The PDK used here is IHP SG13G2 with a modified .lib file: the timing, capacitance and power values were changed, while the .lef, .gds and wire RC files are unchanged. All results below are for the modified .lib, and differ from what the original PDK gives.

<file path="src/rtl/crc_frame_arbiter_if.sv">
// -----------------------------------------------------------------------------
// crc_frame_arbiter_if
// Bundles the requester byte streams, the tagged result strobe and the
// byte-serial CRC engine handshake used by crc_frame_arbiter.
//   slave  : the arbiter's view (consumes requests, drives engine + result)
//   master : the environment's view (requesters, engine, result consumer)
// -----------------------------------------------------------------------------
`timescale 1ns/1ps
interface crc_frame_arbiter_if #(
  parameter int DATA_WIDTH = 8,
  parameter int CRC_WIDTH  = 32
);
  logic                  req0_valid;
  logic [DATA_WIDTH-1:0] req0_data;
  logic                  req0_last;
  logic                  req0_ready;
  logic                  req1_valid;
  logic [DATA_WIDTH-1:0] req1_data;
  logic                  req1_last;
  logic                  req1_ready;
  logic                  res_valid;
  logic                  res_id;
  logic [CRC_WIDTH-1:0]  res_crc;
  logic                  res_err;
  logic                  eng_rst;
  logic                  eng_start;
  logic [DATA_WIDTH-1:0] eng_data;
  logic                  eng_done;
  logic [CRC_WIDTH-1:0]  eng_crc;

  modport slave (
    input  req0_valid, req0_data, req0_last,
    input  req1_valid, req1_data, req1_last,
    input  eng_done, eng_crc,
    output req0_ready, req1_ready,
    output res_valid, res_id, res_crc, res_err,
    output eng_rst, eng_start, eng_data
  );

  modport master (
    output req0_valid, req0_data, req0_last,
    output req1_valid, req1_data, req1_last,
    output eng_done, eng_crc,
    input  req0_ready, req1_ready,
    input  res_valid, res_id, res_crc, res_err,
    input  eng_rst, eng_start, eng_data
  );
endinterface

</file>
<file path="src/rtl/crc_frame_arbiter.sv">
// -----------------------------------------------------------------------------
// crc_frame_arbiter
// Shares one byte-serial CRC-32 engine between two byte-stream requesters.
// Grants whole frames round-robin, clears the engine at frame start, feeds
// bytes through the engine start/done handshake and returns the final FCS
// tagged with the owning requester.
// Ports:
//   clk  : rising-edge clock
//   rst  : asynchronous active-high reset
//   bus  : crc_frame_arbiter_if.slave (requesters, result, engine handshake)
// All outputs are registered; each is the registered image of the next state.
// -----------------------------------------------------------------------------
`timescale 1ns/1ps
module crc_frame_arbiter #(
  parameter int                   DATA_WIDTH     = 8,
  parameter int                   CRC_WIDTH      = 32,
  parameter logic [CRC_WIDTH-1:0] FINAL_XOR      = 32'hFFFFFFFF,
  parameter int                   CLR_CYCLES     = 2,
  parameter int                   TIMEOUT_CYCLES = 64
) (
  input logic                clk,
  input logic                rst,
  crc_frame_arbiter_if.slave bus
);
  localparam int TMR_W = $clog2(TIMEOUT_CYCLES + 1);
  localparam int CLR_W = $clog2(CLR_CYCLES + 1);

  typedef enum logic [2:0] {
    S_IDLE      = 3'd0,
    S_CLR       = 3'd1,
    S_WAIT_BYTE = 3'd2,
    S_FEED      = 3'd3,
    S_RESULT    = 3'd4
  } state_t;

  state_t                r_state,      w_state_nxt;
  logic                  r_grant,      w_grant_nxt;
  logic                  r_last_grant, w_last_grant_nxt;
  logic                  r_last,       w_last_nxt;
  logic                  r_err,        w_err_nxt;
  logic                  r_done_q;
  logic [TMR_W-1:0]      r_timer,      w_timer_nxt;
  logic [CLR_W-1:0]      r_clr_cnt,    w_clr_cnt_nxt;
  logic [DATA_WIDTH-1:0] r_eng_data,   w_eng_data_nxt;
  logic                  r_eng_rst,    r_eng_start;
  logic                  r_req0_ready, r_req1_ready;
  logic                  r_res_valid,  w_res_valid_nxt;
  logic                  r_res_id,     w_res_id_nxt;
  logic [CRC_WIDTH-1:0]  r_res_crc,    w_res_crc_nxt;
  logic                  r_res_err,    w_res_err_nxt;

  logic                  w_rise;
  logic                  w_gnt_valid;
  logic [DATA_WIDTH-1:0] w_gnt_data;
  logic                  w_gnt_last;

  // Only a fresh done edge completes a byte; a done still high from the
  // previous byte must not count.
  assign w_rise      = bus.eng_done & ~r_done_q;
  assign w_gnt_valid = r_grant ? bus.req1_valid : bus.req0_valid;
  assign w_gnt_data  = r_grant ? bus.req1_data  : bus.req0_data;
  assign w_gnt_last  = r_grant ? bus.req1_last  : bus.req0_last;

  // Next-state, datapath and result computation.
  always_comb begin
    w_state_nxt      = r_state;
    w_grant_nxt      = r_grant;
    w_last_grant_nxt = r_last_grant;
    w_last_nxt       = r_last;
    w_err_nxt        = r_err;
    w_timer_nxt      = r_timer;
    w_clr_cnt_nxt    = r_clr_cnt;
    w_eng_data_nxt   = r_eng_data;
    w_res_valid_nxt  = 1'b0;
    w_res_id_nxt     = r_res_id;
    w_res_crc_nxt    = r_res_crc;
    w_res_err_nxt    = r_res_err;
    case (r_state)
      S_IDLE: begin
        if (bus.req0_valid | bus.req1_valid) begin
          // Prefer the requester that did not own the previous frame.
          if (r_last_grant == 1'b0) begin
            w_grant_nxt = bus.req1_valid;
          end else begin
            w_grant_nxt = ~bus.req0_valid;
          end
          w_clr_cnt_nxt = '0;
          w_state_nxt   = S_CLR;
        end else begin
          w_state_nxt = S_IDLE;
        end
      end
      S_CLR: begin
        if (r_clr_cnt == CLR_W'(CLR_CYCLES - 1)) begin
          w_state_nxt = S_WAIT_BYTE;
        end else begin
          w_clr_cnt_nxt = r_clr_cnt + CLR_W'(1);
        end
      end
      S_WAIT_BYTE: begin
        // Ready is high for the whole of this state, so valid alone accepts.
        if (w_gnt_valid) begin
          w_eng_data_nxt = w_gnt_data;
          w_last_nxt     = w_gnt_last;
          w_timer_nxt    = '0;
          w_state_nxt    = S_FEED;
        end else begin
          w_state_nxt = S_WAIT_BYTE;
        end
      end
      S_FEED: begin
        if (w_rise) begin
          if (r_last) begin
            w_state_nxt = S_RESULT;
          end else begin
            w_state_nxt = S_WAIT_BYTE;
          end
        end else if (r_timer == TMR_W'(TIMEOUT_CYCLES - 1)) begin
          // This is the last allowed FEED cycle: abandon the frame.
          w_err_nxt   = 1'b1;
          w_state_nxt = S_RESULT;
        end else begin
          w_timer_nxt = r_timer + TMR_W'(1);
        end
      end
      S_RESULT: begin
        w_res_valid_nxt  = 1'b1;
        w_res_id_nxt     = r_grant;
        w_res_crc_nxt    = bus.eng_crc ^ FINAL_XOR;
        w_res_err_nxt    = r_err;
        w_last_grant_nxt = r_grant;
        w_err_nxt        = 1'b0;
        w_state_nxt      = S_IDLE;
      end
      default: begin
        w_state_nxt = S_IDLE;
      end
    endcase
  end

  // State, datapath and registered outputs.
  always_ff @(posedge clk or posedge rst) begin
    if (rst) begin
      r_state      <= S_IDLE;
      r_grant      <= 1'b0;
      r_last_grant <= 1'b1;
      r_last       <= 1'b0;
      r_err        <= 1'b0;
      r_done_q     <= 1'b0;
      r_timer      <= '0;
      r_clr_cnt    <= '0;
      r_eng_data   <= '0;
      r_eng_rst    <= 1'b1;
      r_eng_start  <= 1'b0;
      r_req0_ready <= 1'b0;
      r_req1_ready <= 1'b0;
      r_res_valid  <= 1'b0;
      r_res_id     <= 1'b0;
      r_res_crc    <= '0;
      r_res_err    <= 1'b0;
    end else begin
      r_state      <= w_state_nxt;
      r_grant      <= w_grant_nxt;
      r_last_grant <= w_last_grant_nxt;
      r_last       <= w_last_nxt;
      r_err        <= w_err_nxt;
      r_done_q     <= bus.eng_done;
      r_timer      <= w_timer_nxt;
      r_clr_cnt    <= w_clr_cnt_nxt;
      r_eng_data   <= w_eng_data_nxt;
      r_eng_rst    <= (w_state_nxt == S_CLR);
      r_eng_start  <= (w_state_nxt == S_FEED);
      r_req0_ready <= (w_state_nxt == S_WAIT_BYTE) & ~w_grant_nxt;
      r_req1_ready <= (w_state_nxt == S_WAIT_BYTE) &  w_grant_nxt;
      r_res_valid  <= w_res_valid_nxt;
      r_res_id     <= w_res_id_nxt;
      r_res_crc    <= w_res_crc_nxt;
      r_res_err    <= w_res_err_nxt;
    end
  end

  assign bus.req0_ready = r_req0_ready;
  assign bus.req1_ready = r_req1_ready;
  assign bus.res_valid  = r_res_valid;
  assign bus.res_id     = r_res_id;
  assign bus.res_crc    = r_res_crc;
  assign bus.res_err    = r_res_err;
  assign bus.eng_rst    = r_eng_rst;
  assign bus.eng_start  = r_eng_start;
  assign bus.eng_data   = r_eng_data;
endmodule
</file>
<file path="src/flat_wrapper.sv">
// flat-port wrapper written by rule: the top's interface ports become plain ports
module crc_frame_arbiter_flat 
#(
  parameter int                   DATA_WIDTH     = 8,
  parameter int                   CRC_WIDTH      = 32,
  parameter logic [CRC_WIDTH-1:0] FINAL_XOR      = 32'hFFFFFFFF,
  parameter int                   CLR_CYCLES     = 2,
  parameter int                   TIMEOUT_CYCLES = 64
)
  (clk, rst, bus_req0_valid, bus_req0_data, bus_req0_last, bus_req1_valid, bus_req1_data, bus_req1_last, bus_eng_done, bus_eng_crc, bus_req0_ready, bus_req1_ready, bus_res_valid, bus_res_id, bus_res_crc, bus_res_err, bus_eng_rst, bus_eng_start, bus_eng_data);
  crc_frame_arbiter_if #(.DATA_WIDTH(DATA_WIDTH), .CRC_WIDTH(CRC_WIDTH)) bus_i ();
  input logic clk;
  input logic rst;
  input wire logic [$bits(bus_i.req0_valid)-1:0] bus_req0_valid;
  input wire logic [$bits(bus_i.req0_data)-1:0] bus_req0_data;
  input wire logic [$bits(bus_i.req0_last)-1:0] bus_req0_last;
  input wire logic [$bits(bus_i.req1_valid)-1:0] bus_req1_valid;
  input wire logic [$bits(bus_i.req1_data)-1:0] bus_req1_data;
  input wire logic [$bits(bus_i.req1_last)-1:0] bus_req1_last;
  input wire logic [$bits(bus_i.eng_done)-1:0] bus_eng_done;
  input wire logic [$bits(bus_i.eng_crc)-1:0] bus_eng_crc;
  output wire logic [$bits(bus_i.req0_ready)-1:0] bus_req0_ready;
  output wire logic [$bits(bus_i.req1_ready)-1:0] bus_req1_ready;
  output wire logic [$bits(bus_i.res_valid)-1:0] bus_res_valid;
  output wire logic [$bits(bus_i.res_id)-1:0] bus_res_id;
  output wire logic [$bits(bus_i.res_crc)-1:0] bus_res_crc;
  output wire logic [$bits(bus_i.res_err)-1:0] bus_res_err;
  output wire logic [$bits(bus_i.eng_rst)-1:0] bus_eng_rst;
  output wire logic [$bits(bus_i.eng_start)-1:0] bus_eng_start;
  output wire logic [$bits(bus_i.eng_data)-1:0] bus_eng_data;
  assign bus_i.req0_valid = bus_req0_valid;
  assign bus_i.req0_data = bus_req0_data;
  assign bus_i.req0_last = bus_req0_last;
  assign bus_i.req1_valid = bus_req1_valid;
  assign bus_i.req1_data = bus_req1_data;
  assign bus_i.req1_last = bus_req1_last;
  assign bus_i.eng_done = bus_eng_done;
  assign bus_i.eng_crc = bus_eng_crc;
  assign bus_req0_ready = bus_i.req0_ready;
  assign bus_req1_ready = bus_i.req1_ready;
  assign bus_res_valid = bus_i.res_valid;
  assign bus_res_id = bus_i.res_id;
  assign bus_res_crc = bus_i.res_crc;
  assign bus_res_err = bus_i.res_err;
  assign bus_eng_rst = bus_i.eng_rst;
  assign bus_eng_start = bus_i.eng_start;
  assign bus_eng_data = bus_i.eng_data;
  crc_frame_arbiter #(.DATA_WIDTH(DATA_WIDTH), .CRC_WIDTH(CRC_WIDTH), .FINAL_XOR(FINAL_XOR), .CLR_CYCLES(CLR_CYCLES), .TIMEOUT_CYCLES(TIMEOUT_CYCLES)) u_core (.clk(clk), .rst(rst), .bus(bus_i));
endmodule
</file>
<file path="config.mk">
export PLATFORM = ihp-sg13g2
export DESIGN_NAME = crc_frame_arbiter_flat
export DESIGN_NICKNAME = d
export VERILOG_FILES = /design/src/rtl/crc_frame_arbiter_if.sv /design/src/rtl/crc_frame_arbiter.sv /design/src/flat_wrapper.sv
export SDC_FILE = /design/constraint.sdc
export NUM_CORES = 1
export LEC_CHECK = 0
export ABC_CLOCK_PERIOD_IN_PS = 2100
export BUFFER_PORTS_ARGS = -buffer_cell sg13g2_buf_4
export CAP_MARGIN = 10
export CELL_PAD_IN_SITES_DETAIL_PLACEMENT = 0
export CELL_PAD_IN_SITES_GLOBAL_PLACEMENT = 1
export CORE_ASPECT_RATIO = 0.8
export CORE_MARGIN = 20
export CORE_UTILIZATION = 43
export CTS_BUF_LIST = sg13g2_buf_8 sg13g2_buf_16
export CTS_CLUSTER_DIAMETER = 150
export DETAILED_ROUTE_END_ITERATION = 7
export LIB_FILES = /design/modified/sg13g2_stdcell_typ_1p20V_25C.lib
export PLACE_DENSITY_LB_ADDON = 0.15
export SETUP_SLACK_MARGIN = 0.2
export SLEW_MARGIN = 20
export SYNTH_ARGS = -nofsm -noshare
export SYNTH_HDL_FRONTEND = slang
export SYNTH_SLANG_ARGS = --single-unit
</file>
<file path="constraint.sdc">
create_clock -name clk -period 2.1 [get_ports clk]
set_input_delay 0.315 -clock clk [delete_from_list [all_inputs] [get_ports clk]]
set_output_delay 0.315 -clock clk [all_outputs]
set_load 0.05 [all_outputs]
</file>
<file path="ihp-sg13g2_excerpts/config.mk">
# From ihp-sg13g2/config.mk (excerpt)
# The design's config.mk overrides what is set with ?=.
export DONT_USE_CELLS += \
sg13g2_lgcp_1 \
sg13g2_sighold \
sg13g2_slgcp_1 \
sg13g2_dfrbp_2
export IO_PLACER_V ?= Metal2
export IO_PLACER_H ?= Metal3
export MIN_ROUTING_LAYER    ?= Metal2
export MAX_ROUTING_LAYER    ?= Metal5
</file>
<file path="ihp-sg13g2_excerpts/tech.lef">
# From ihp-sg13g2/lef/sg13g2_tech.lef (excerpt)
LAYER Metal1
  TYPE ROUTING ;
  DIRECTION HORIZONTAL ;
  PITCH 0.42 ;
  WIDTH 0.16 ;
END Metal1
LAYER Metal2
  TYPE ROUTING ;
  DIRECTION VERTICAL ;
  PITCH 0.48 ;
  WIDTH 0.20 ;
END Metal2
LAYER Metal3
  TYPE ROUTING ;
  DIRECTION HORIZONTAL ;
  PITCH 0.42 ;
  WIDTH 0.20 ;
END Metal3
LAYER Metal4
  TYPE ROUTING ;
  DIRECTION VERTICAL ;
  PITCH 0.48 ;
  WIDTH 0.20 ;
END Metal4
LAYER Metal5
  TYPE ROUTING ;
  DIRECTION HORIZONTAL ;
  PITCH 0.42 ;
  WIDTH 0.20 ;
END Metal5
# From ihp-sg13g2/lef/sg13g2_stdcell.lef (excerpt)
SITE CoreSite
  CLASS CORE ;
  SIZE 0.48 BY 3.78 ;
END CoreSite
</file>
<file path="ihp-sg13g2_excerpts/setRC.tcl">
# From ihp-sg13g2/setRC.tcl (excerpt)
# Resistance in kohm and capacitance in pF, per um of wire. Final timing uses extracted values instead.
set_layer_rc -layer Metal2 -resistance 2.53519E-03 -capacitance 1.69121E-04
set_layer_rc -layer Metal3 -resistance 1.54329E-03 -capacitance 1.82832E-04
set_layer_rc -layer Metal4 -resistance 6.31424E-04 -capacitance 1.66454E-04
set_layer_rc -layer Metal5 -resistance 6.84051E-04 -capacitance 8.57431E-05
set_wire_rc -signal -resistance 2.07259E-03 -capacitance 1.73072E-04
set_wire_rc -clock -resistance 2.48603E-03 -capacitance 1.44812E-04
</file>
<file path="ihp-sg13g2_excerpts/modified/cells.lib">
/* modified .lib (not the original values) */
/* An excerpt, not the whole library; the values are the modified ones that the flow read. Cells:
   for some kinds of gate, the type with the most instances after synthesis (run 1). It also covers
   part of the worst setup path after synthesis (run 1). Delay tables are given for some arcs of
   that path, cut to the rows and columns near its slews and loads. Where several tables fit an
   arc's edges, the slowest sets its delay; tables that set no delay on this path are left out. The
   other tables are samples, cut to their first index points. Other cells, attributes and tables are
   omitted. */
/* /design/modified/sg13g2_stdcell_typ_1p20V_25C.lib (modified) */
library (sg13g2_stdcell_typ_1p20V_25C) {
  delay_model : table_lookup;
  capacitive_load_unit (1,pf);
  leakage_power_unit : "1pW";
  time_unit : "1ns";
  voltage_unit : "1V";
  input_threshold_pct_fall : 50;
  input_threshold_pct_rise : 50;
  nom_voltage : 1.2;
  output_threshold_pct_fall : 50;
  output_threshold_pct_rise : 50;
  slew_lower_threshold_pct_fall : 20;
  slew_lower_threshold_pct_rise : 20;
  slew_upper_threshold_pct_fall : 80;
  slew_upper_threshold_pct_rise : 80;
  power_lut_template (POWER_7x7ds1) {
    variable_1 : input_transition_time;
    variable_2 : total_output_net_capacitance;
  }
  lu_table_template (TIMING_DELAY_7x7ds1) {
    variable_1 : input_net_transition;
    variable_2 : total_output_net_capacitance;
  }
  power_lut_template (passive_POWER_7x1ds1) {
    variable_1 : input_transition_time;
  }
  cell (sg13g2_a21oi_1) {
    area : 9.072;
    cell_leakage_power : 204.914;
    pin (Y) {
      direction : "output";
      function : "!((A1*A2)+B1)";
    }
    pin (A1) {
      direction : "input";
      capacitance : 0.00274267;
      rise_capacitance : 0.00271719;
      fall_capacitance : 0.00276815;
    }
    pin (A2) {
      direction : "input";
      capacitance : 0.00277504;
      rise_capacitance : 0.0028172;
      fall_capacitance : 0.00273288;
    }
    pin (B1) {
      direction : "input";
      capacitance : 0.00261924;
      rise_capacitance : 0.00268341;
      fall_capacitance : 0.00255509;
    }
  }
  cell (sg13g2_a221oi_1) {
    area : 14.5152;
    pin (Y) {
      direction : "output";
      function : "!((A1*A2)+(B1*B2)+C1)";
      timing () {
        related_pin : "A1";
        timing_sense : negative_unate;
        timing_type : combinational;
        when : "(A2 * B1 * !B2 * !C1)";
        cell_rise (TIMING_DELAY_7x7ds1) {
          index_1 ("0.0186, 0.0966");
          index_2 ("0.001, 0.0234");
          values ( \
            "0.064074, 0.18441", \
            "0.0810822, 0.20268" \
          );
        }
      }
    }
    pin (A1) {
      direction : "input";
      capacitance : 0.00269956;
      rise_capacitance : 0.00267654;
      fall_capacitance : 0.00272258;
    }
    pin (A2) {
      direction : "input";
      capacitance : 0.00273225;
      rise_capacitance : 0.00277619;
      fall_capacitance : 0.00268831;
    }
    pin (B1) {
      direction : "input";
      capacitance : 0.00266132;
      rise_capacitance : 0.00265375;
      fall_capacitance : 0.00266889;
    }
    pin (B2) {
      direction : "input";
      capacitance : 0.00274874;
      rise_capacitance : 0.00280758;
      fall_capacitance : 0.00268991;
    }
    pin (C1) {
      direction : "input";
      capacitance : 0.00259887;
      rise_capacitance : 0.00266937;
      fall_capacitance : 0.00252837;
    }
  }
  cell (sg13g2_and2_1) {
    area : 9.072;
    cell_leakage_power : 228.433;
    pin (X) {
      direction : "output";
      function : "(A*B)";
    }
    pin (A) {
      direction : "input";
      capacitance : 0.00244086;
      rise_capacitance : 0.0024426;
      fall_capacitance : 0.00243911;
    }
    pin (B) {
      direction : "input";
      capacitance : 0.00243468;
      rise_capacitance : 0.00248592;
      fall_capacitance : 0.00238343;
    }
  }
  cell (sg13g2_and4_1) {
    area : 14.5152;
    pin (X) {
      direction : "output";
      function : "(A*B*C*D)";
      timing () {
        related_pin : "A";
        timing_sense : positive_unate;
        timing_type : combinational;
        cell_rise (TIMING_DELAY_7x7ds1) {
          index_1 ("0.0186, 0.0966, 0.174");
          index_2 ("0.001, 0.0234");
          values ( \
            "0.112645, 0.194683", \
            "0.142421, 0.225139", \
            "0.166741, 0.250366" \
          );
        }
      }
    }
    pin (A) {
      direction : "input";
      capacitance : 0.00227498;
      rise_capacitance : 0.00226214;
      fall_capacitance : 0.00228781;
    }
    pin (B) {
      direction : "input";
      capacitance : 0.00239596;
      rise_capacitance : 0.00242905;
      fall_capacitance : 0.00236286;
    }
    pin (C) {
      direction : "input";
      capacitance : 0.00239154;
      rise_capacitance : 0.00243357;
      fall_capacitance : 0.00234951;
    }
    pin (D) {
      direction : "input";
      capacitance : 0.00239918;
      rise_capacitance : 0.00245028;
      fall_capacitance : 0.00234808;
    }
  }
  cell (sg13g2_buf_1) {
    area : 7.2576;
    cell_leakage_power : 172.095;
    pin (X) {
      direction : "output";
      function : "A";
      timing () {
        related_pin : "A";
        timing_sense : positive_unate;
        timing_type : combinational;
        cell_rise (TIMING_DELAY_7x7ds1) {
          index_1 ("0.0186, 0.0966");
          index_2 ("0.001, 0.0234, 0.039");
          values ( \
            "0.0422458, 0.0980178, 0.135057", \
            "0.0705282, 0.126844, 0.163944" \
          );
        }
      }
    }
    pin (A) {
      direction : "input";
      capacitance : 0.0026029;
      rise_capacitance : 0.00263664;
      fall_capacitance : 0.00256916;
    }
  }
  cell (sg13g2_dfrbpq_1) {
    area : 48.9888;
    cell_leakage_power : 750.459;
    pin (Q) {
      direction : "output";
      function : "IQ";
      timing () {
        related_pin : "CLK";
        timing_sense : non_unate;
        timing_type : rising_edge;
        cell_rise (TIMING_DELAY_7x7ds1) {
          index_1 ("0.0186, 0.0966");
          index_2 ("0.001, 0.0234, 0.039");
          values ( \
            "0.148496, 0.210478, 0.251628", \
            "0.184189, 0.246717, 0.287977" \
          );
        }
      }
    }
    pin (CLK) {
      direction : "input";
      capacitance : 0.0025758;
      rise_capacitance : 0.0027615;
      fall_capacitance : 0.00235916;
      internal_power () {
        rise_power (passive_POWER_7x1ds1) {
          index_1 ("0.0186, 0.0966, 0.174");
          values ( \
            "0.0152446, 0.0147115, 0.0147479" \
          );
        }
      }
    }
    pin (D) {
      direction : "input";
      capacitance : 0.00132025;
      rise_capacitance : 0.00131086;
      fall_capacitance : 0.00132964;
    }
    pin (RESET_B) {
      direction : "input";
      capacitance : 0.00473059;
      rise_capacitance : 0.00473983;
      fall_capacitance : 0.00472289;
    }
    ff (IQ,IQN) {
      clear : "RESET_B'";
      clocked_on : "CLK";
      next_state : "D";
    }
  }
  cell (sg13g2_inv_1) {
    area : 5.4432;
    cell_leakage_power : 92.6147;
    pin (Y) {
      direction : "output";
      function : "!(A)";
      timing () {
        related_pin : "A";
        timing_sense : negative_unate;
        timing_type : combinational;
        cell_rise (TIMING_DELAY_7x7ds1) {
          index_1 ("0.0186, 0.0966, 0.174");
          index_2 ("0.001, 0.0234, 0.039");
          values ( \
            "0.0129558, 0.053485, 0.0807263", \
            "0.025095, 0.0802488, 0.108575", \
            "0.0311594, 0.101449, 0.133079" \
          );
        }
      }
    }
    pin (A) {
      direction : "input";
      capacitance : 0.00243733;
      rise_capacitance : 0.00248132;
      fall_capacitance : 0.00239335;
    }
  }
  cell (sg13g2_mux2_1) {
    area : 18.144;
    cell_leakage_power : 403.996;
    pin (X) {
      direction : "output";
      function : "(!S*A0)+(S*A1)";
      timing () {
        related_pin : "A0";
        timing_sense : positive_unate;
        timing_type : combinational;
        cell_rise (TIMING_DELAY_7x7ds1) {
          index_1 ("0.0186, 0.0966, 0.174");
          index_2 ("0.001, 0.0234, 0.039");
          values ( \
            "0.0474351, 0.0898365, 0.116489", \
            "0.068758, 0.111359, 0.138069", \
            "0.083268, 0.126405, 0.153201" \
          );
        }
      }
    }
    pin (A0) {
      direction : "input";
      capacitance : 0.00339227;
      rise_capacitance : 0.00344407;
      fall_capacitance : 0.00334046;
    }
    pin (A1) {
      direction : "input";
      capacitance : 0.00351922;
      rise_capacitance : 0.00357082;
      fall_capacitance : 0.00346763;
    }
    pin (S) {
      direction : "input";
      capacitance : 0.00616138;
      rise_capacitance : 0.00621784;
      fall_capacitance : 0.00610492;
    }
  }
  cell (sg13g2_nand2_1) {
    area : 7.2576;
    cell_leakage_power : 100.745;
    pin (Y) {
      direction : "output";
      function : "!(A*B)";
      internal_power () {
        related_pin : "B";
        rise_power (POWER_7x7ds1) {
          index_1 ("0.0186, 0.0966");
          index_2 ("0.001, 0.0234, 0.039");
          values ( \
            "0.0017647, 0.00189817, 0.00187584", \
            "0.00162669, 0.00177502, 0.00177972" \
          );
        }
      }
    }
    pin (A) {
      direction : "input";
      capacitance : 0.00303023;
      rise_capacitance : 0.00307402;
      fall_capacitance : 0.00298643;
    }
    pin (B) {
      direction : "input";
      capacitance : 0.00312703;
      rise_capacitance : 0.00325083;
      fall_capacitance : 0.00300321;
    }
  }
  cell (sg13g2_nand2b_1) {
    area : 9.072;
    pin (Y) {
      direction : "output";
      function : "!(!A_N*B)";
      timing () {
        related_pin : "B";
        timing_sense : negative_unate;
        timing_type : combinational;
        cell_fall (TIMING_DELAY_7x7ds1) {
          index_1 ("0.0186, 0.0966");
          index_2 ("0.001, 0.0234");
          values ( \
            "0.0257417, 0.0901041", \
            "0.041595, 0.114217" \
          );
        }
      }
    }
    pin (A_N) {
      direction : "input";
      capacitance : 0.00235429;
      rise_capacitance : 0.00238571;
      fall_capacitance : 0.00232287;
    }
    pin (B) {
      direction : "input";
      capacitance : 0.00317664;
      rise_capacitance : 0.0033009;
      fall_capacitance : 0.00305239;
    }
  }
  cell (sg13g2_nor2b_1) {
    area : 9.072;
    cell_leakage_power : 130.258;
    pin (Y) {
      direction : "output";
      function : "!(A+!B_N)";
    }
    pin (A) {
      direction : "input";
      capacitance : 0.00236802;
      rise_capacitance : 0.00242788;
      fall_capacitance : 0.00230816;
    }
    pin (B_N) {
      direction : "input";
      capacitance : 0.0018354;
      rise_capacitance : 0.00185987;
      fall_capacitance : 0.00181095;
    }
  }
  cell (sg13g2_nor2b_2) {
    area : 12.7008;
    pin (Y) {
      direction : "output";
      function : "!(A+!B_N)";
      timing () {
        related_pin : "B_N";
        timing_sense : positive_unate;
        timing_type : combinational;
        cell_rise (TIMING_DELAY_7x7ds1) {
          index_1 ("0.0186, 0.0966, 0.174");
          index_2 ("0.001, 0.0468, 0.078");
          values ( \
            "0.0557757, 0.151927, 0.215684", \
            "0.0827746, 0.17901, 0.242969", \
            "0.100699, 0.197498, 0.261432" \
          );
        }
      }
    }
    pin (A) {
      direction : "input";
      capacitance : 0.00459404;
      rise_capacitance : 0.00472066;
      fall_capacitance : 0.00446742;
    }
    pin (B_N) {
      direction : "input";
      capacitance : 0.00217118;
      rise_capacitance : 0.00220727;
      fall_capacitance : 0.0021351;
    }
  }
  cell (sg13g2_o21ai_1) {
    area : 9.072;
    cell_leakage_power : 138.038;
    pin (Y) {
      direction : "output";
      function : "!((A1+A2)*B1)";
      timing () {
        related_pin : "A1";
        timing_sense : negative_unate;
        timing_type : combinational;
        cell_rise (TIMING_DELAY_7x7ds1) {
          index_1 ("0.0186, 0.0966, 0.174");
          index_2 ("0.001, 0.0234");
          values ( \
            "0.0481259, 0.161011", \
            "0.0686508, 0.184343", \
            "0.0819965, 0.204311" \
          );
        }
      }
      internal_power () {
        related_pin : "B1";
        rise_power (POWER_7x7ds1) {
          index_1 ("0.0186, 0.0966");
          index_2 ("0.001, 0.0234, 0.039");
          values ( \
            "0.0017434, 0.00227209, 0.00226424", \
            "0.00158552, 0.00202911, 0.00206923" \
          );
        }
      }
    }
    pin (A1) {
      direction : "input";
      capacitance : 0.00337155;
      rise_capacitance : 0.00346418;
      fall_capacitance : 0.00327892;
    }
    pin (A2) {
      direction : "input";
      capacitance : 0.0033406;
      rise_capacitance : 0.00352754;
      fall_capacitance : 0.00315366;
    }
    pin (B1) {
      direction : "input";
      capacitance : 0.00320963;
      rise_capacitance : 0.00329962;
      fall_capacitance : 0.00311964;
    }
  }
  cell (sg13g2_or3_1) {
    area : 12.7008;
    cell_leakage_power : 119.485;
    pin (X) {
      direction : "output";
      function : "(A+B+C)";
      timing () {
        related_pin : "A";
        timing_sense : positive_unate;
        timing_type : combinational;
        cell_rise (TIMING_DELAY_7x7ds1) {
          index_1 ("0.0186, 0.0966, 0.174");
          index_2 ("0.001, 0.0234");
          values ( \
            "0.0367971, 0.0753523", \
            "0.0601019, 0.0988819", \
            "0.0759462, 0.115349" \
          );
        }
      }
    }
    pin (A) {
      direction : "input";
      capacitance : 0.00215321;
      rise_capacitance : 0.00216199;
      fall_capacitance : 0.00214444;
    }
    pin (B) {
      direction : "input";
      capacitance : 0.00209793;
      rise_capacitance : 0.00212844;
      fall_capacitance : 0.00206743;
    }
    pin (C) {
      direction : "input";
      capacitance : 0.00199456;
      rise_capacitance : 0.00207449;
      fall_capacitance : 0.00191463;
    }
  }
}
</file>
# results with the modified .lib
-- Word-level counts from Yosys, hierarchy flattened
Cells that the tools add are included.
- bits in registers: 64
- latch bits: 0
- memory bits (writable): 0
- memory bits (read-only): 0
- bits of input ports: 55
- logic and storage cells: 74
- memories kept: 0
- $add $sub $neg: 2
- multiply operators: 0
- div/mod/pow operators: 0
- $lt $le $gt $ge: 0
- equality and inequality tests: 15
- shift-type cells: 0
- mux-type cells: 24
- bitwise logic cells: 8
- reductions and logical operators: 8
- operators with widths (kind ; number):
    $not A32 Y32 ; 1
    $mux W7 ; 3
    $pmux W7 S2 ; 1
    $eq A3 B2 Y1 const B ; 4
    $mux W3 ; 4
    $pmux W3 S4 ; 1
    $mux W1 ; 10
    $mux W8 ; 1
    $add A7 B1 Y7 const B ; 1
    $eq A7 B6 Y1 const B ; 1
    $eq A3 B1 Y1 const B ; 2
    $ne A2 B1 Y1 const B ; 3
    $ne A2 B2 Y1 const B ; 3
    $reduce_and A3 Y1 ; 2
    $reduce_bool A2 Y1 ; 3
    $mux W2 ; 2
    $pmux W2 S2 ; 1
    $reduce_and A4 Y1 ; 1
    $and A1 B1 Y1 ; 3
    $eq A3 B3 Y1 const B ; 1
    $logic_not A3 Y1 ; 1
    $not A1 Y1 ; 3
    $add A2 B1 Y2 const B ; 1
    $eq A2 B1 Y1 const B ; 1
    other kinds (3) ; 3

-- Longest topological paths before layout
Gate-level depths: netlist (run 1).
- depth after elaboration: 6
- gate-level depth with buffers: 6
- mapped depth without buffers: 5

-- Worst setup path after synthesis (run 1)
OpenSTA, ideal clock, no wires.
- path kind: in2reg
- from: input port bus_eng_done
- to: register u_core.r_req0_ready (netlist: u_core.bus.req0_ready)
- setup time: 0.114 ns
- arrival: 0.683 ns
- data required time: 1.986 ns
- setup slack: 1.303 ns
- cell stages on the path: 4
- path buffers: 0
- cells stage by stage: nor2b_2 > nand2b_1 > a221oi_1 > and4_1
- word-level cells in the longest chain between the ends: 5
- RTL lines (item ; RTL line ; RTL):
    start: declaration ; flat_wrapper.sv:20 ; input wire logic [$bits(bus_i.eng_done)-1:0] bus_eng_done;
    $and A1 B1 Y1 ; crc_frame_arbiter.sv:59 ; assign w_rise = bus.eng_done & ~r_done_q;
    $mux W3 ; crc_frame_arbiter.sv:112 ; if (w_rise) begin
    $pmux W3 S4 ; crc_frame_arbiter.sv:78 ; case (r_state)
    $eq A3 B2 Y1 ; crc_frame_arbiter.sv:173 ; r_req0_ready <= (w_state_nxt == S_WAIT_BYTE) & ~w_grant_nxt;
    $and A1 B1 Y1 ; crc_frame_arbiter.sv:173 ;
    end signal: assignment ; crc_frame_arbiter.sv:173 ;
    end: declaration ; crc_frame_arbiter.sv:46 ; logic r_req0_ready, r_req1_ready;
Every way passes these cells.
A chain may end at the register's enable or synchronous reset.

-- Worst setup path in the final report (run 1)
- from: register u_core.r_state[0]
- to: register u_core.r_res_crc[23] (netlist: u_core.bus.res_crc[23])
- word-level cells in the longest chain between the ends: 1
- RTL lines (item ; RTL line ; RTL):
    start: declaration ; crc_frame_arbiter.sv:36 ; state_t r_state, w_state_nxt;
    start signal: assignment ; crc_frame_arbiter.sv:162 ; r_state <= w_state_nxt;
    $eq A3 B3 Y1 ; crc_frame_arbiter.sv:78 ;
    end signal: assignment ; crc_frame_arbiter.sv:177 ; r_res_crc <= w_res_crc_nxt;
    end: declaration ; crc_frame_arbiter.sv:49 ; logic [CRC_WIDTH-1:0] r_res_crc, w_res_crc_nxt;
Every way passes these cells.

-- Use of the excerpt's cells after synthesis (run 1)
- instances and area (cell type ; number ; total area (um^2)):
    dfrbpq_1 ; 64 ; 3135.3
    o21ai_1 ; 47 ; 426.4
    nand2_1 ; 47 ; 341.1
    inv_1 ; 14 ; 76.2
    a21oi_1 ; 13 ; 117.9
    nor2b_1 ; 10 ; 90.7
    buf_1 ; 9 ; 65.3
    mux2_1 ; 5 ; 90.7
    and2_1 ; 5 ; 45.4
    nand2b_1 ; 4 ; 36.3
    a221oi_1 ; 2 ; 29.0
    and4_1 ; 2 ; 29.0
    nor2b_2 ; 2 ; 25.4
    or3_1 ; 1 ; 12.7
    other types (17) ; 36 ; 373.7
    all cells ; 261 ; 4895.2

-- Worst setup path after synthesis (run 1), arc by arc
OpenSTA, ideal clock, no wires.
- path kind: in2reg
- arrival at the input port: 0.3150 ns
- arcs (cell type ; arc ; transitions ; input slew (ns) ; load capacitance (pF) ; cell delay (ns) ; arrival at the output (ns)):
    nor2b_2 ; B_N->Y ; rise->rise ; 0.0000 ; 0.0190 ; 0.0872 ; 0.4022
    nand2b_1 ; B->Y ; rise->fall ; 0.0680 ; 0.0027 ; 0.0411 ; 0.4434
    a221oi_1 ; A1->Y ; fall->rise ; 0.0245 ; 0.0070 ; 0.0975 ; 0.5408
    and4_1 ; A->X ; rise->rise ; 0.0936 ; 0.0013 ; 0.1424 ; 0.6832
- arrival: 0.6832 ns
- data required time: 1.9862 ns
- setup slack: 1.3029 ns

# results with the modified .lib
==> results of run 1 <==
==> cells in the final DEF (no fill, tap or decap), types with 4 or more instances in the layout <==
| master | Yosys | layout |
|---|---|---|
| buf_4 | 1 | 101 |
| dfrbpq_1 | 64 | 64 |
| nand2_1 | 47 | 47 |
| o21ai_1 | 47 | 47 |
| buf_1 | 9 | 25 |
| buf_16 | 0 | 16 |
| inv_1 | 14 | 14 |
| a21oi_1 | 13 | 13 |
| nor2b_1 | 10 | 10 |
| nand3_1 | 6 | 6 |
| mux2_1 | 5 | 5 |
| nor3_1 | 5 | 5 |
| nor2_1 | 5 | 5 |
| and2_1 | 5 | 5 |
| nand2b_1 | 4 | 4 |
==> worst reg2reg max path: stages, from the launching register on <==
cell and delay (ns):
dfrbpq_1 0.23, inv_1 0.07, nand3_1 0.04, buf_1 0.13, buf_1 0.12, buf_1 0.13, buf_1 0.16, nand2_1 0.07
o21ai_1 0.03
==> worst paths after layout <==
path	slack (ns)	startpoint	to
worst max-delay path	1.01	u_core.r_state[0]$_DFF_PP0_	u_core.bus.res_crc[23]$_DFFE_PP0P_
worst min-delay path	0.14	bus_eng_done	u_core.r_done_q$_DFF_PP0_
worst max register to register	1.01	u_core.r_state[0]$_DFF_PP0_	u_core.bus.res_crc[23]$_DFFE_PP0P_
worst min register to register	0.23	u_core.r_clr_cnt[1]$_DFFE_PP0P_	u_core.r_clr_cnt[1]$_DFFE_PP0P_
max in group asynchronous	1.27	rst	u_core.bus.res_crc[26]$_DFFE_PP0P_
min in group asynchronous	0.27	rst	u_core.bus.eng_data[0]$_DFFE_PP0P_
==> synth_stat cells, types with 3 or more instances <==
cell / n / area share, %
and2_1: 5 / 0.93
nand3_1: 6 / 1.1
buf_2: 3 / 0.56
nor2b_1: 10 / 1.9
a21o_1: 3 / 0.78
mux2_1: 5 / 1.9
nor2_1: 5 / 0.74
nand2_1: 47 / 7.0
dfrbpq_1: 64 / 64
nor3_1: 5 / 0.93
nand2b_1: 4 / 0.74
a21oi_1: 13 / 2.4
inv_1: 14 / 1.6
buf_1: 9 / 1.3
o21ai_1: 47 / 8.7
==> metrics by stage <==
step	power [W]	hold slack (ns)	instances	instance area [µm²]
CTS	0.00738	0.130	392	7190
global route	0.00757	0.123	392	7190
detailed placement	0.00534	0.223	375	6440
finish	0.00732	0.140	392	7190
global placement	0.00531	0.219	375	6440
floorplan	0.00444	0.209	261	4900
==> registers in the layout (all words and copies together) (netlist names), 2 cells and up <==
register and count:
u_core.r_clr_cnt 2, u_core.r_state 3, u_core.bus.res_crc 32, u_core.bus.eng_data 8
u_core.r_timer 7
==> final cells by class <==
class                      count  area [µm²]
fill                         502        3610
sequential                    64        3140
timing repair buffer         127        1660
multi-input combinational    170        1580
clock buffer                  17         749
inverter                      14        76.2
==> kinds of logic (layout without fill, tap and decap cells) <==
family | after synthesis | in the layout | synth area share (%)
buffers and inverters | 27 | 158 | 3.74
AOI/OAI and AO/OA | 68 | 68 | 13.2
and+or+nand+nor | 96 | 96 | 16.7
DFF | 64 | 64 | 64.0
muxes | 6 | 6 | 2.26
==> per-layer routing <==
layer	vias to the layer above	global-route usage (%)
Metal1	1193	-
Metal2	902	16.4
Metal5	-	0
Metal3	21	11.2
Metal4	0	0
==> power by group through the flow <==
stage / registers (W) / clock network, W / logic [W]
after CTS: 0.00337 / 0.00205 / 0.00196
after global routing: 0.00340 / 0.00210 / 0.00207
after detailed placement: 0.00337 / 0 / 0.00196
final: 0.00336 / 0.00203 / 0.00194
after floorplan: 0.00393 / 0 / 0.000509
after global placement: 0.00337 / 0 / 0.00194
==> metrics.md, run 1 <==
| Metric | Value |
|---|---|
| Outcome | `finished, violations left` |
| Failing checks | `fanout limit` |
| Clock latency at the later pin of the worst-skew pair | `0.26 ns` |
| Initial antenna violation count | `0` |
| DPL Wire Length | `8.21 mm` |
| Leakage | `388 nW` |
| Setup TNS | `0 ns` |
| Share of layout cells above drive strength 1 | `approximately a third` |
| CP max FO | `8` |
| Vias in the first global route | `2,345` |
| Ys Warns | `1` |
| FMAX | `918 MHz` |
| Die width | `about 160 µm` |
| CTS tree | `built` |
| Internal power | `0.00561 W` |
| Slowest-stage cell, CP | `dfrbpq_1` |
| Post-cts resize count | `0` |
| Final min period | `between 1 and 1.5 ns` |
| Core Rows | `24` |
| Synth Flop Type | `dfrbpq_1` |
| Crit path kind | `flop to flop` |
| Vias | `2,116` |
| Core area | `0.0108 mm²` |
| # port buffers | `101` |
| WL Metal3 | `approximately 4.8 mm` |
| Remaining global-route overflow | `0` |
| WL Metal4 | `79 µm` |
| Clk slew on worst S/H paths | `0.02 ns` |
| Max layer used | `Metal4` |
| Top delay family on crit path | `buffers and inverters` |
| CP peak stage delay | `about 0.23 ns` |
| RSZ-0062 raised after global routing | `false` |
| Crit. End Element | `flop` |
| # IOs | `102` |
| Tcrit/Tclk final | `a little over 50%` |
| Cell breakdown of the critical path | `inv_1 > nand3_1 > buf_1 > buf_1 > buf_1 > buf_1 > nand2_1 > o21ai_1` |
| Arrival @ worst endpoint | `1.23 ns` |
| Die ar. | `0.0216 mm²` |
| Vias per cell | `5.40` |
| Tapcells | `0` |
| Clock tree sinks | `64` |
| Max-fanout violation count | `1` |
| Critical Path Stages | `8` |
| Area Growth Syn to Fin | `47.0%` |
| Hold_buf cts | `0` |
| Post-CTS Setup Bufs | `0` |
| Reg power frac | `45.9%` |
| Nets | `449` |
| Switching power | `approximately 0.0017 W` |
| Synthesized flop and latch total | `64` |
| Pwr dens | `1020 mW/mm²` |
| Clock group share of total power | `roughly 28%` |
| Hold Path Depth | `1` |
| Final WS setup | `slightly above 1 ns` |
| Req. time, crit path | `around 2.3 ns` |
| Crit-path most repeated cell | `buf_1` |
| Drt pass-1 iters | `4` |
| Wire per inst | `25.6 µm` |
| Antenna fix cells | `0` |
| Post-layout util | `66.6%` |
| Worst slew pin tran | `approximately 0.18 ns` |
| Clock buffer depth | `2` |
| CP startpoint kind | `flop` |
| DP Worst Slack | `0.984 ns` |
| DR iter-0 viols | `92` |
| Final number of setup-violating endpoints | `0` |
| Final hold vios | `0` |
| H-Tree Depth | `4` |
| Layout Skew | `0.00973 ns` |
| Relative slew slack | `92.7%` |
| Buf/Inv on CP | `5` |
| DRT antenna net count | `0` |
| Max Cap Violations | `0` |
| Syn Nets | `about 320` |
| First-pass GRT wire length | `15.6 mm` |
| Largest net degree at the start of global routing | `17` |
| DRC viols | `0` |
| Worst IR Drop VDD | `0.0209 V` |
| Metal2 Wirelength | `5.15 mm` |
| Die Y | `approximately 140 µm` |
| Sequential share of the synthesized area | `64.0%` |
| RePlAce Congestion | `around 0.56` |
| Sw Ratio | `23.3%` |
| Initial core utilization | `45.3%` |
| Netlist cell types | `31` |
| Cells after Synth | `261` |
| Routed wire length | `10.0 mm` |
| Netlist Area Pre-Place | `0.00490 mm²` |
| Total GRT Usage | `between 6 and 7%` |
| Worst hold path type | `input pin to flop` |
| Post-synthesis area per instance | `18.8 µm²` |
| Combinational Power Share | `26.4%` |
| Root Buffer | `buf_8` |
| CTS buffer count | `17` |
| Max-slew violation count | `0` |
| Worst Reg-to-Reg Cells | `8` |
Note: power is estimated with default switching activity, not from simulation.
==> run 2, diff against run 1 <==
--- a/config.mk
+++ b/config.mk
@@ -5,14 +5,15 @@
 export SDC_FILE = /design/constraint.sdc
 export NUM_CORES = 1
 export LEC_CHECK = 0
-export ABC_CLOCK_PERIOD_IN_PS = 2100
+export ABC_AREA = 1
+export ABC_CLOCK_PERIOD_IN_PS = 950
 export BUFFER_PORTS_ARGS = -buffer_cell sg13g2_buf_4
 export CAP_MARGIN = 10
 export CELL_PAD_IN_SITES_DETAIL_PLACEMENT = 0
 export CELL_PAD_IN_SITES_GLOBAL_PLACEMENT = 1
 export CORE_ASPECT_RATIO = 0.8
 export CORE_MARGIN = 20
-export CORE_UTILIZATION = 43
+export CORE_UTILIZATION = 35
 export CTS_BUF_LIST = sg13g2_buf_8 sg13g2_buf_16
 export CTS_CLUSTER_DIAMETER = 150
 export DETAILED_ROUTE_END_ITERATION = 7
==> constraint.sdc (replaced) <==
create_clock -name clk -period 0.95 [get_ports clk]
set_input_delay 0.1425 -clock clk [delete_from_list [all_inputs] [get_ports clk]]
set_output_delay 0.1425 -clock clk [all_outputs]
set_load 0.05 [all_outputs]
# results with the modified .lib
==> metrics.md, run 2 <==
| Metric | Value |
|---|---|
| Clock latency at the later pin of the worst-skew pair | `between 0.2 and 0.3 ns` |
| Synth top cells by count | `64 x dfrbpq_1, 62 x nand2_1, 50 x o21ai_1, 25 x inv_1, 21 x a21oi_1` |
| Netlist cell types | `22` |
| RSZ-0062 raised after global routing | `true` |
| GRT Max-Usage Layer | `Metal2` |
| Req. time, crit path | `around 1.1 ns` |
| Largest register FFs | `32` |
| First-pass GRT wire length | `~16 mm` |
| Most common cell after layout, fill and taps aside | `buf_4` |
| Sequential share of the synthesized area | `64.9%` |
| DRC viols | `0` |
| Grt Metal3 use | `10.1%` |
| Slowest-stage cell, CP | `dfrbpq_2` |
| Clock group share of total power | `30.1%` |
| RePlAce Congestion | `0.510` |
| Most frequent cells in the layout | `104 x buf_4, 60 x nand2_1, 58 x dfrbpq_1, 50 x o21ai_1, 29 x buf_1` |
| Initial core utilization | `36.1%` |
| Remaining global-route overflow | `0` |
| Synth top area cells | `dfrbpq_1 65%, o21ai_1 9.4%, nand2_1 9.3%` |
| Clock buffer depth | `2` |
| Relative slew slack | `92.9%` |
| Clk slew on worst S/H paths | `roughly 0.020 ns` |
| Worst Setup EP | `u_core.r_timer[4]$_DFFE_PP0P_` |
| CTS buffer count | `17` |
| Worst Reg-to-Reg Cells | `7` |
| Most common cell in the netlist | `dfrbpq_1` |
| Setup slack, reg-to-reg | `0.20 ns` |
| Ys Warns | `1` |
| Die width | `171 µm` |
| DP Area | `0.00648 mm²` |
| Reg2reg end | `u_core.r_timer[4]$_DFFE_PP0P_` |
| Synthesized flop and latch total | `64` |
| FMAX | `1330 MHz` |
| Largest net degree at the start of global routing | `17` |
| Die Y | `between 100 and 150 µm` |
| Crit path kind | `flop to flop` |
| Clock tree sinks | `64` |
| Reg-to-reg critical path startpoint | `u_core.r_timer[2]$_DFFE_PP0P_` |
| Vias | `about 2,400` |
| Area Growth Syn to Fin | `61.1%` |
| Internal power | `0.0117 W` |
| Worst hold path type | `input pin to flop` |
| CP startpoint kind | `flop` |
| Arrival @ worst endpoint | `0.89 ns` |
| Nets | `roughly 500` |
| Synth top area share | `64.9%` |
| Tapcells | `0` |
| Core area | `0.0134 mm²` |
| Pwr dens | `1930 mW/mm²` |
| Sw Ratio | `between 20% and 30%` |
| Metal4 Use GR | `0%` |
| Post-synthesis area per instance | `17.9 µm²` |
| Die ar. | `0.0249 mm²` |
| # port buffers | `about 100` |
| Root Buffer | `buf_8` |
| DPL Wire Length | `8.09 mm` |
| Final min period | `around 0.75 ns` |
| Tcrit/Tclk final | `roughly 79%` |
| Initial antenna violation count | `0` |
| Netlist Area Pre-Place | `0.00483 mm²` |
| Wire per inst | `23.7 µm` |
| Vias per cell | `5.26` |
| Syn Nets | `325` |
| Worst IR Drop VDD | `0.120 V` |
| # IOs | `around 100` |
| Leakage | `549 nW` |
| Cell breakdown of the critical path | `inv_2 > nor3_2 > nand4_1 > a21oi_2 > buf_1 > nand2_1 > o21ai_1` |
| Outcome | `finished, violations left` |
| Failing checks | `fanout limit` |
| Finished Cell Area | `slightly below 0.008 mm²` |
| Share of layout cells above drive strength 1 | `between 30% and 40%` |
| Setup TNS | `0 ns` |
| Final number of setup-violating endpoints | `0` |
| # fillers | `702` |
| Max-fanout violation count | `1` |
| Reg power frac | `a little under half` |
| Final hold vios | `0` |
| Metal2 Use GR | `13.6%` |
| Crit. End Element | `flop` |
| Layout Skew | `0.00378 ns` |
| Antenna fix cells | `0` |
| Core Rows | `27` |
| Switching power | `0.00329 W` |
| CP max FO | `8` |
| Synth Flop Type | `dfrbpq_1` |
| Vias in the first global route | `2,488` |
| H-Tree Depth | `4` |
| Combinational Power Share | `24.6%` |
| Max Cap Violations | `0` |
| Max-slew violation count | `0` |
| Total GRT Usage | `5.86%` |
| DRT antenna net count | `0` |
| DR iter-0 viols | `101` |
| Routed wire length | `10.6 mm` |
| CP peak stage delay | `about 0.18 ns` |
| Synth area leader | `dfrbpq_1` |
| Drt pass-1 iters | `4` |
| Worst slew pin tran | `0.177 ns` |
| Cells after Synth | `270` |
| Worst Setup SP | `u_core.r_timer[2]$_DFFE_PP0P_` |
| CTS tree | `built` |
==> run 2: power groups by stage <==
| stage | Sequential (W) | Clock [W] | Combinational (W) |
|---|---|---|---|
| 2_1_floorplan | 0.00779 | 0 | 0.000978 |
| 3_3_place_gp | 0.00683 | 0 | 0.00349 |
| 3_5_place_dp | 0.00684 | 0 | 0.00350 |
| 4_1_cts | 0.00681 | 0.00457 | 0.00365 |
| 5_1_grt | 0.00688 | 0.00468 | 0.00395 |
| 6_report | 0.00681 | 0.00452 | 0.00370 |
==> run 2: how the worst min path moves through the flow <==
| stage | endpoint | startpoint | depth (start not counted) | slack (ns) |
|---|---|---|---|---|
| 4_1_cts | u_core.bus.res_crc[5]$_DFFE_PP0P_ | bus_eng_crc[5] | 2 | 0.00003 |
| 6_report | u_core.bus.res_crc[18]$_DFFE_PP0P_ | bus_eng_crc[18] | 2 | 0.01 |
| 3_5_place_dp | u_core.r_clr_cnt[1]$_DFFE_PP0P_ | u_core.r_clr_cnt[1]$_DFFE_PP0P_ | 2 | 0.22 |
| 5_1_grt | u_core.bus.res_crc[17]$_DFFE_PP0P_ | bus_eng_crc[17] | 2 | -0.0005 |
| 3_3_place_gp | u_core.r_clr_cnt[1]$_DFFE_PP0P_ | u_core.r_clr_cnt[1]$_DFFE_PP0P_ | 2 | 0.22 |
| 2_1_floorplan | u_core.r_done_q$_DFF_PP0_ | bus_eng_done | 0 | 0.17 |
==> run 2: layout make-up <==
class / count / area (µm²) / area share (%)
Timing Repair Buffer: 173 / 2290 / 29.4
Clock buffer: 17 / 749 / 9.62
Sequential cell: 64 / 3150 / 40.4
Multi-Input combinational cell: 169 / 1470 / 18.8
Inverter: 25 / 142 / 1.82
==> run 2: worst max-delay path: cells and delay by family, from the launching register on <==
kind | cells | cell delay, ns
flops | 1 | 0.18
buf+inv | 2 | 0.10
compound gates | 2 | 0.13
simple gates | 3 | 0.22
==> run 2: stage by stage <==
step | cells | util, % | hold slack, ns | setup slack, ns | power (W)
floorplan | 270 | - | 0.173 | 0.206 | 0.00877
global placement | 394 | 48.5 | 0.220 | 0.125 | 0.0103
detailed placement | 394 | 48.5 | 0.221 | 0.104 | 0.0103
CTS | 439 | 57.1 | 0.0000286 | 0.184 | 0.0150
global route | 448 | 58.2 | -0.000513 | 0.170 | 0.0155
finish | 448 | 58.2 | 0.0129 | 0.201 | 0.0150
==> run 2: kinds of logic after synthesis <==
logic type,after synthesis,share of synthesized area (%)
simple gates,94,15.6
flops,64,64.9
xor+xnor,1,0.300
buf+inv,37,5.11
compound gates,74,14.1
==> run 2: timing repair <==
action	in CTS	in global routing
resized for setup	4	16
setup buffers	8	3
hold buffers	20	6
endpoints found under the setup margin	37	30
hold endpoints to repair	20	6
pin swaps	5	7
==> run 2: routing by layer <==
| layer | routed length, µm | share of wire (%) | up-vias |
|---|---|---|---|
| Metal3 | 5100 | 48 | 14 |
| Metal2 | 5480 | 52 | 1050 |
| Metal1 | - | - | 1291 |
| Metal4 | 52 | 0.49 | 0 |
| Metal5 | 0 | 0 | - |
==> run 3, diff against run 2 <==
--- a/config.mk
+++ b/config.mk
@@ -6,14 +6,14 @@
 export NUM_CORES = 1
 export LEC_CHECK = 0
 export ABC_AREA = 1
-export ABC_CLOCK_PERIOD_IN_PS = 950
+export ABC_CLOCK_PERIOD_IN_PS = 800
 export BUFFER_PORTS_ARGS = -buffer_cell sg13g2_buf_4
 export CAP_MARGIN = 10
 export CELL_PAD_IN_SITES_DETAIL_PLACEMENT = 0
 export CELL_PAD_IN_SITES_GLOBAL_PLACEMENT = 1
 export CORE_ASPECT_RATIO = 0.8
 export CORE_MARGIN = 20
-export CORE_UTILIZATION = 35
+export CORE_UTILIZATION = 39
 export CTS_BUF_LIST = sg13g2_buf_8 sg13g2_buf_16
 export CTS_CLUSTER_DIAMETER = 150
 export DETAILED_ROUTE_END_ITERATION = 7
==> constraint.sdc (replaced) <==
create_clock -name clk -period 0.8 [get_ports clk]
set_input_delay 0.12 -clock clk [delete_from_list [all_inputs] [get_ports clk]]
set_output_delay 0.12 -clock clk [all_outputs]
set_load 0.05 [all_outputs]
# results with the modified .lib
==> metrics.md, run 3 (synthesis results as in run 2) <==
| Metric | Value |
|---|---|
| Max-fanout violation count | `1` |
| Clock tree sinks | `64` |
| Worst slew pin tran | `0.183 ns` |
| H-Tree Depth | `4` |
| Final hold vios | `0` |
| # port buffers | `101` |
| Nets | `573` |
| Area Growth Syn to Fin | `101%` |
| Antenna fix cells | `0` |
| Relative slew slack | `between 90% and 100%` |
| Wire per inst | `~27 µm` |
| Vias per cell | `5.18` |
| Worst hold path type | `input pin to flop` |
| Die Y | `about 140 µm` |
| Dpl cells | `397` |
| Share of layout cells above drive strength 1 | `45.6%` |
| CP startpoint kind | `flop` |
| Req. time, crit path | `0.95 ns` |
| Worst IR Drop VDD | `0.0357 V` |
| Total GRT Usage | `7.70%` |
| Failing checks | `fanout limit, setup timing` |
| DR iter-0 viols | `128` |
| Pwr dens | `2120 mW/mm²` |
| Post-route insts no fill | `between 500 and 600` |
| Largest net degree at the start of global routing | `17` |
| Final number of setup-violating endpoints | `8` |
| Routed wire length | `around 14 mm` |
| RSZ-0062 raised after global routing | `true` |
| RePlAce Congestion | `0.539` |
| Crit path kind | `flop to flop` |
| Core Rows | `25` |
| Arrival @ worst endpoint | `around 0.97 ns` |
| Post-layout util | `around 83%` |
| Max-slew violation count | `0` |
| # fillers | `353` |
| CTS buffer count | `17` |
| FMAX | `between 1000 and 1500 MHz` |
| Layout Skew | `around 0.011 ns` |
| CP max FO | `5` |
| Slowest-stage cell, CP | `dfrbpq_2` |
| Vias in the first global route | `2,782` |
| Drt pass-1 iters | `4` |
| First-pass GRT wire length | `19.4 mm` |
| Footprint of the multi-input gates | `between 0.0015 and 0.002 mm²` |
| CTS tree | `built` |
| Largest register FFs | `32` |
| Hold slack | `0.0153 ns` |
| Leakage | `374 nW` |
| # IOs | `102` |
| DRT antenna net count | `0` |
| Most frequent cells in the layout | `68 x buf_1, 62 x buf_8, 54 x buf_4, 52 x dfrbpq_2, 50 x o21ai_1` |
| Clk slew on worst S/H paths | `0.02 ns` |
| Die width | `164 µm` |
| CP peak stage delay | `~0.18 ns` |
| Clock buffer depth | `2` |
| DRC viols | `0` |
| Final WS setup | `-0.0235 ns` |
| Power Total | `~0.021 W` |
| Register area | `roughly 0.0032 mm²` |
| Clock latency at the later pin of the worst-skew pair | `about 0.26 ns` |
| Tcrit/Tclk final | `103%` |
| Final min period | `0.824 ns` |
| Crit. End Element | `flop` |
| Most common cell after layout, fill and taps aside | `buf_1` |
| Tapcells | `0` |
| Cell breakdown of the critical path | `inv_1 > nor3_2 > nand4_1 > a21oi_2 > buf_1 > inv_4 > a21oi_1` |
| Vias | `~2,800` |
| DPL Wire Length | `8.48 mm` |
| Initial core utilization | `between 40% and 50%` |
| Initial antenna violation count | `0` |
| Die ar. | `between 0.02 and 0.025 mm²` |
| Core area | `0.0117 mm²` |
| Outcome | `finished, violations left` |
| Remaining global-route overflow | `0` |
| Root Buffer | `buf_8` |
| Max Cap Violations | `0` |
==> run 3: worst paths after layout <==
path	startpoint	end	slack [ns]	cells past startpoint
max	u_core.r_timer[2]$_DFFE_PP0P_	u_core.r_timer[6]$_DFFE_PP0P_	-0.02	7
min	bus_req1_last	u_core.r_last$_DFFE_PP0P_	0.02	3
max reg2reg	u_core.r_timer[2]$_DFFE_PP0P_	u_core.r_timer[6]$_DFFE_PP0P_	-0.02	7
min reg2reg	u_core.r_clr_cnt[1]$_DFFE_PP0P_	u_core.r_clr_cnt[1]$_DFFE_PP0P_	0.23	2
max in group asynchronous	rst	u_core.bus.eng_data[3]$_DFFE_PP0P_	0.46	4
min in group asynchronous	rst	u_core.bus.eng_rst$_DFF_PP1_	0.04	2
==> run 3: worst max-delay path, delay by kind of cell, from the launching register on <==
family	cells	cell delay [ns]
buffers and inverters	3	0.16
AO/OA/AOI/OAI	2	0.16
AND/OR/NAND/NOR	2	0.23
flip-flops	1	0.18
==> run 3: cell type report <==
type	instances	share of cell area (%)
clock inverters	15	0.840
repair buffers	241	40.7
flip-flops and latches	64	33.2
multi-input cells	169	15.8
inverters	25	1.72
clock buffers	17	7.71
==> run 3: per-stage QoR <==
step	setup TNS, ns	instance area (µm²)	worst slack (ns)
after floorplan	0	4960	0.0773
after CTS	0	9220	0.0503
after detailed placement	0	6580	0.00583
after global placement	0	6570	0.0868
after global routing	-0.831	9720	-0.0713
final	-0.139	9720	-0.0235
==> run 3: report_power, final <==
group | switching (W) | internal [W]
Clock | 0.00125 | 0.00428
Sequential | 0.000538 | 0.00795
Combinational | 0.00284 | 0.00376
==> run 3: per-layer routing <==
layer	vias up	wire length (µm)	global-route usage, %
Metal3	62	5400	10.9
Metal1	1441	-	-
Metal2	1248	8630	21.0
Metal5	-	0	0
Metal4	0	307	0
==> run 3: what timing repair did <==
| item | in CTS | in global routing |
|---|---|---|
| endpoints found under the hold margin | 33 | 0 |
| setup endpoints to repair | 105 | 109 |
| hold buffers | 33 | 0 |
| gates resized for setup | 151 | 33 |
| setup buffers | 40 | 29 |
| pin swaps | 10 | 12 |
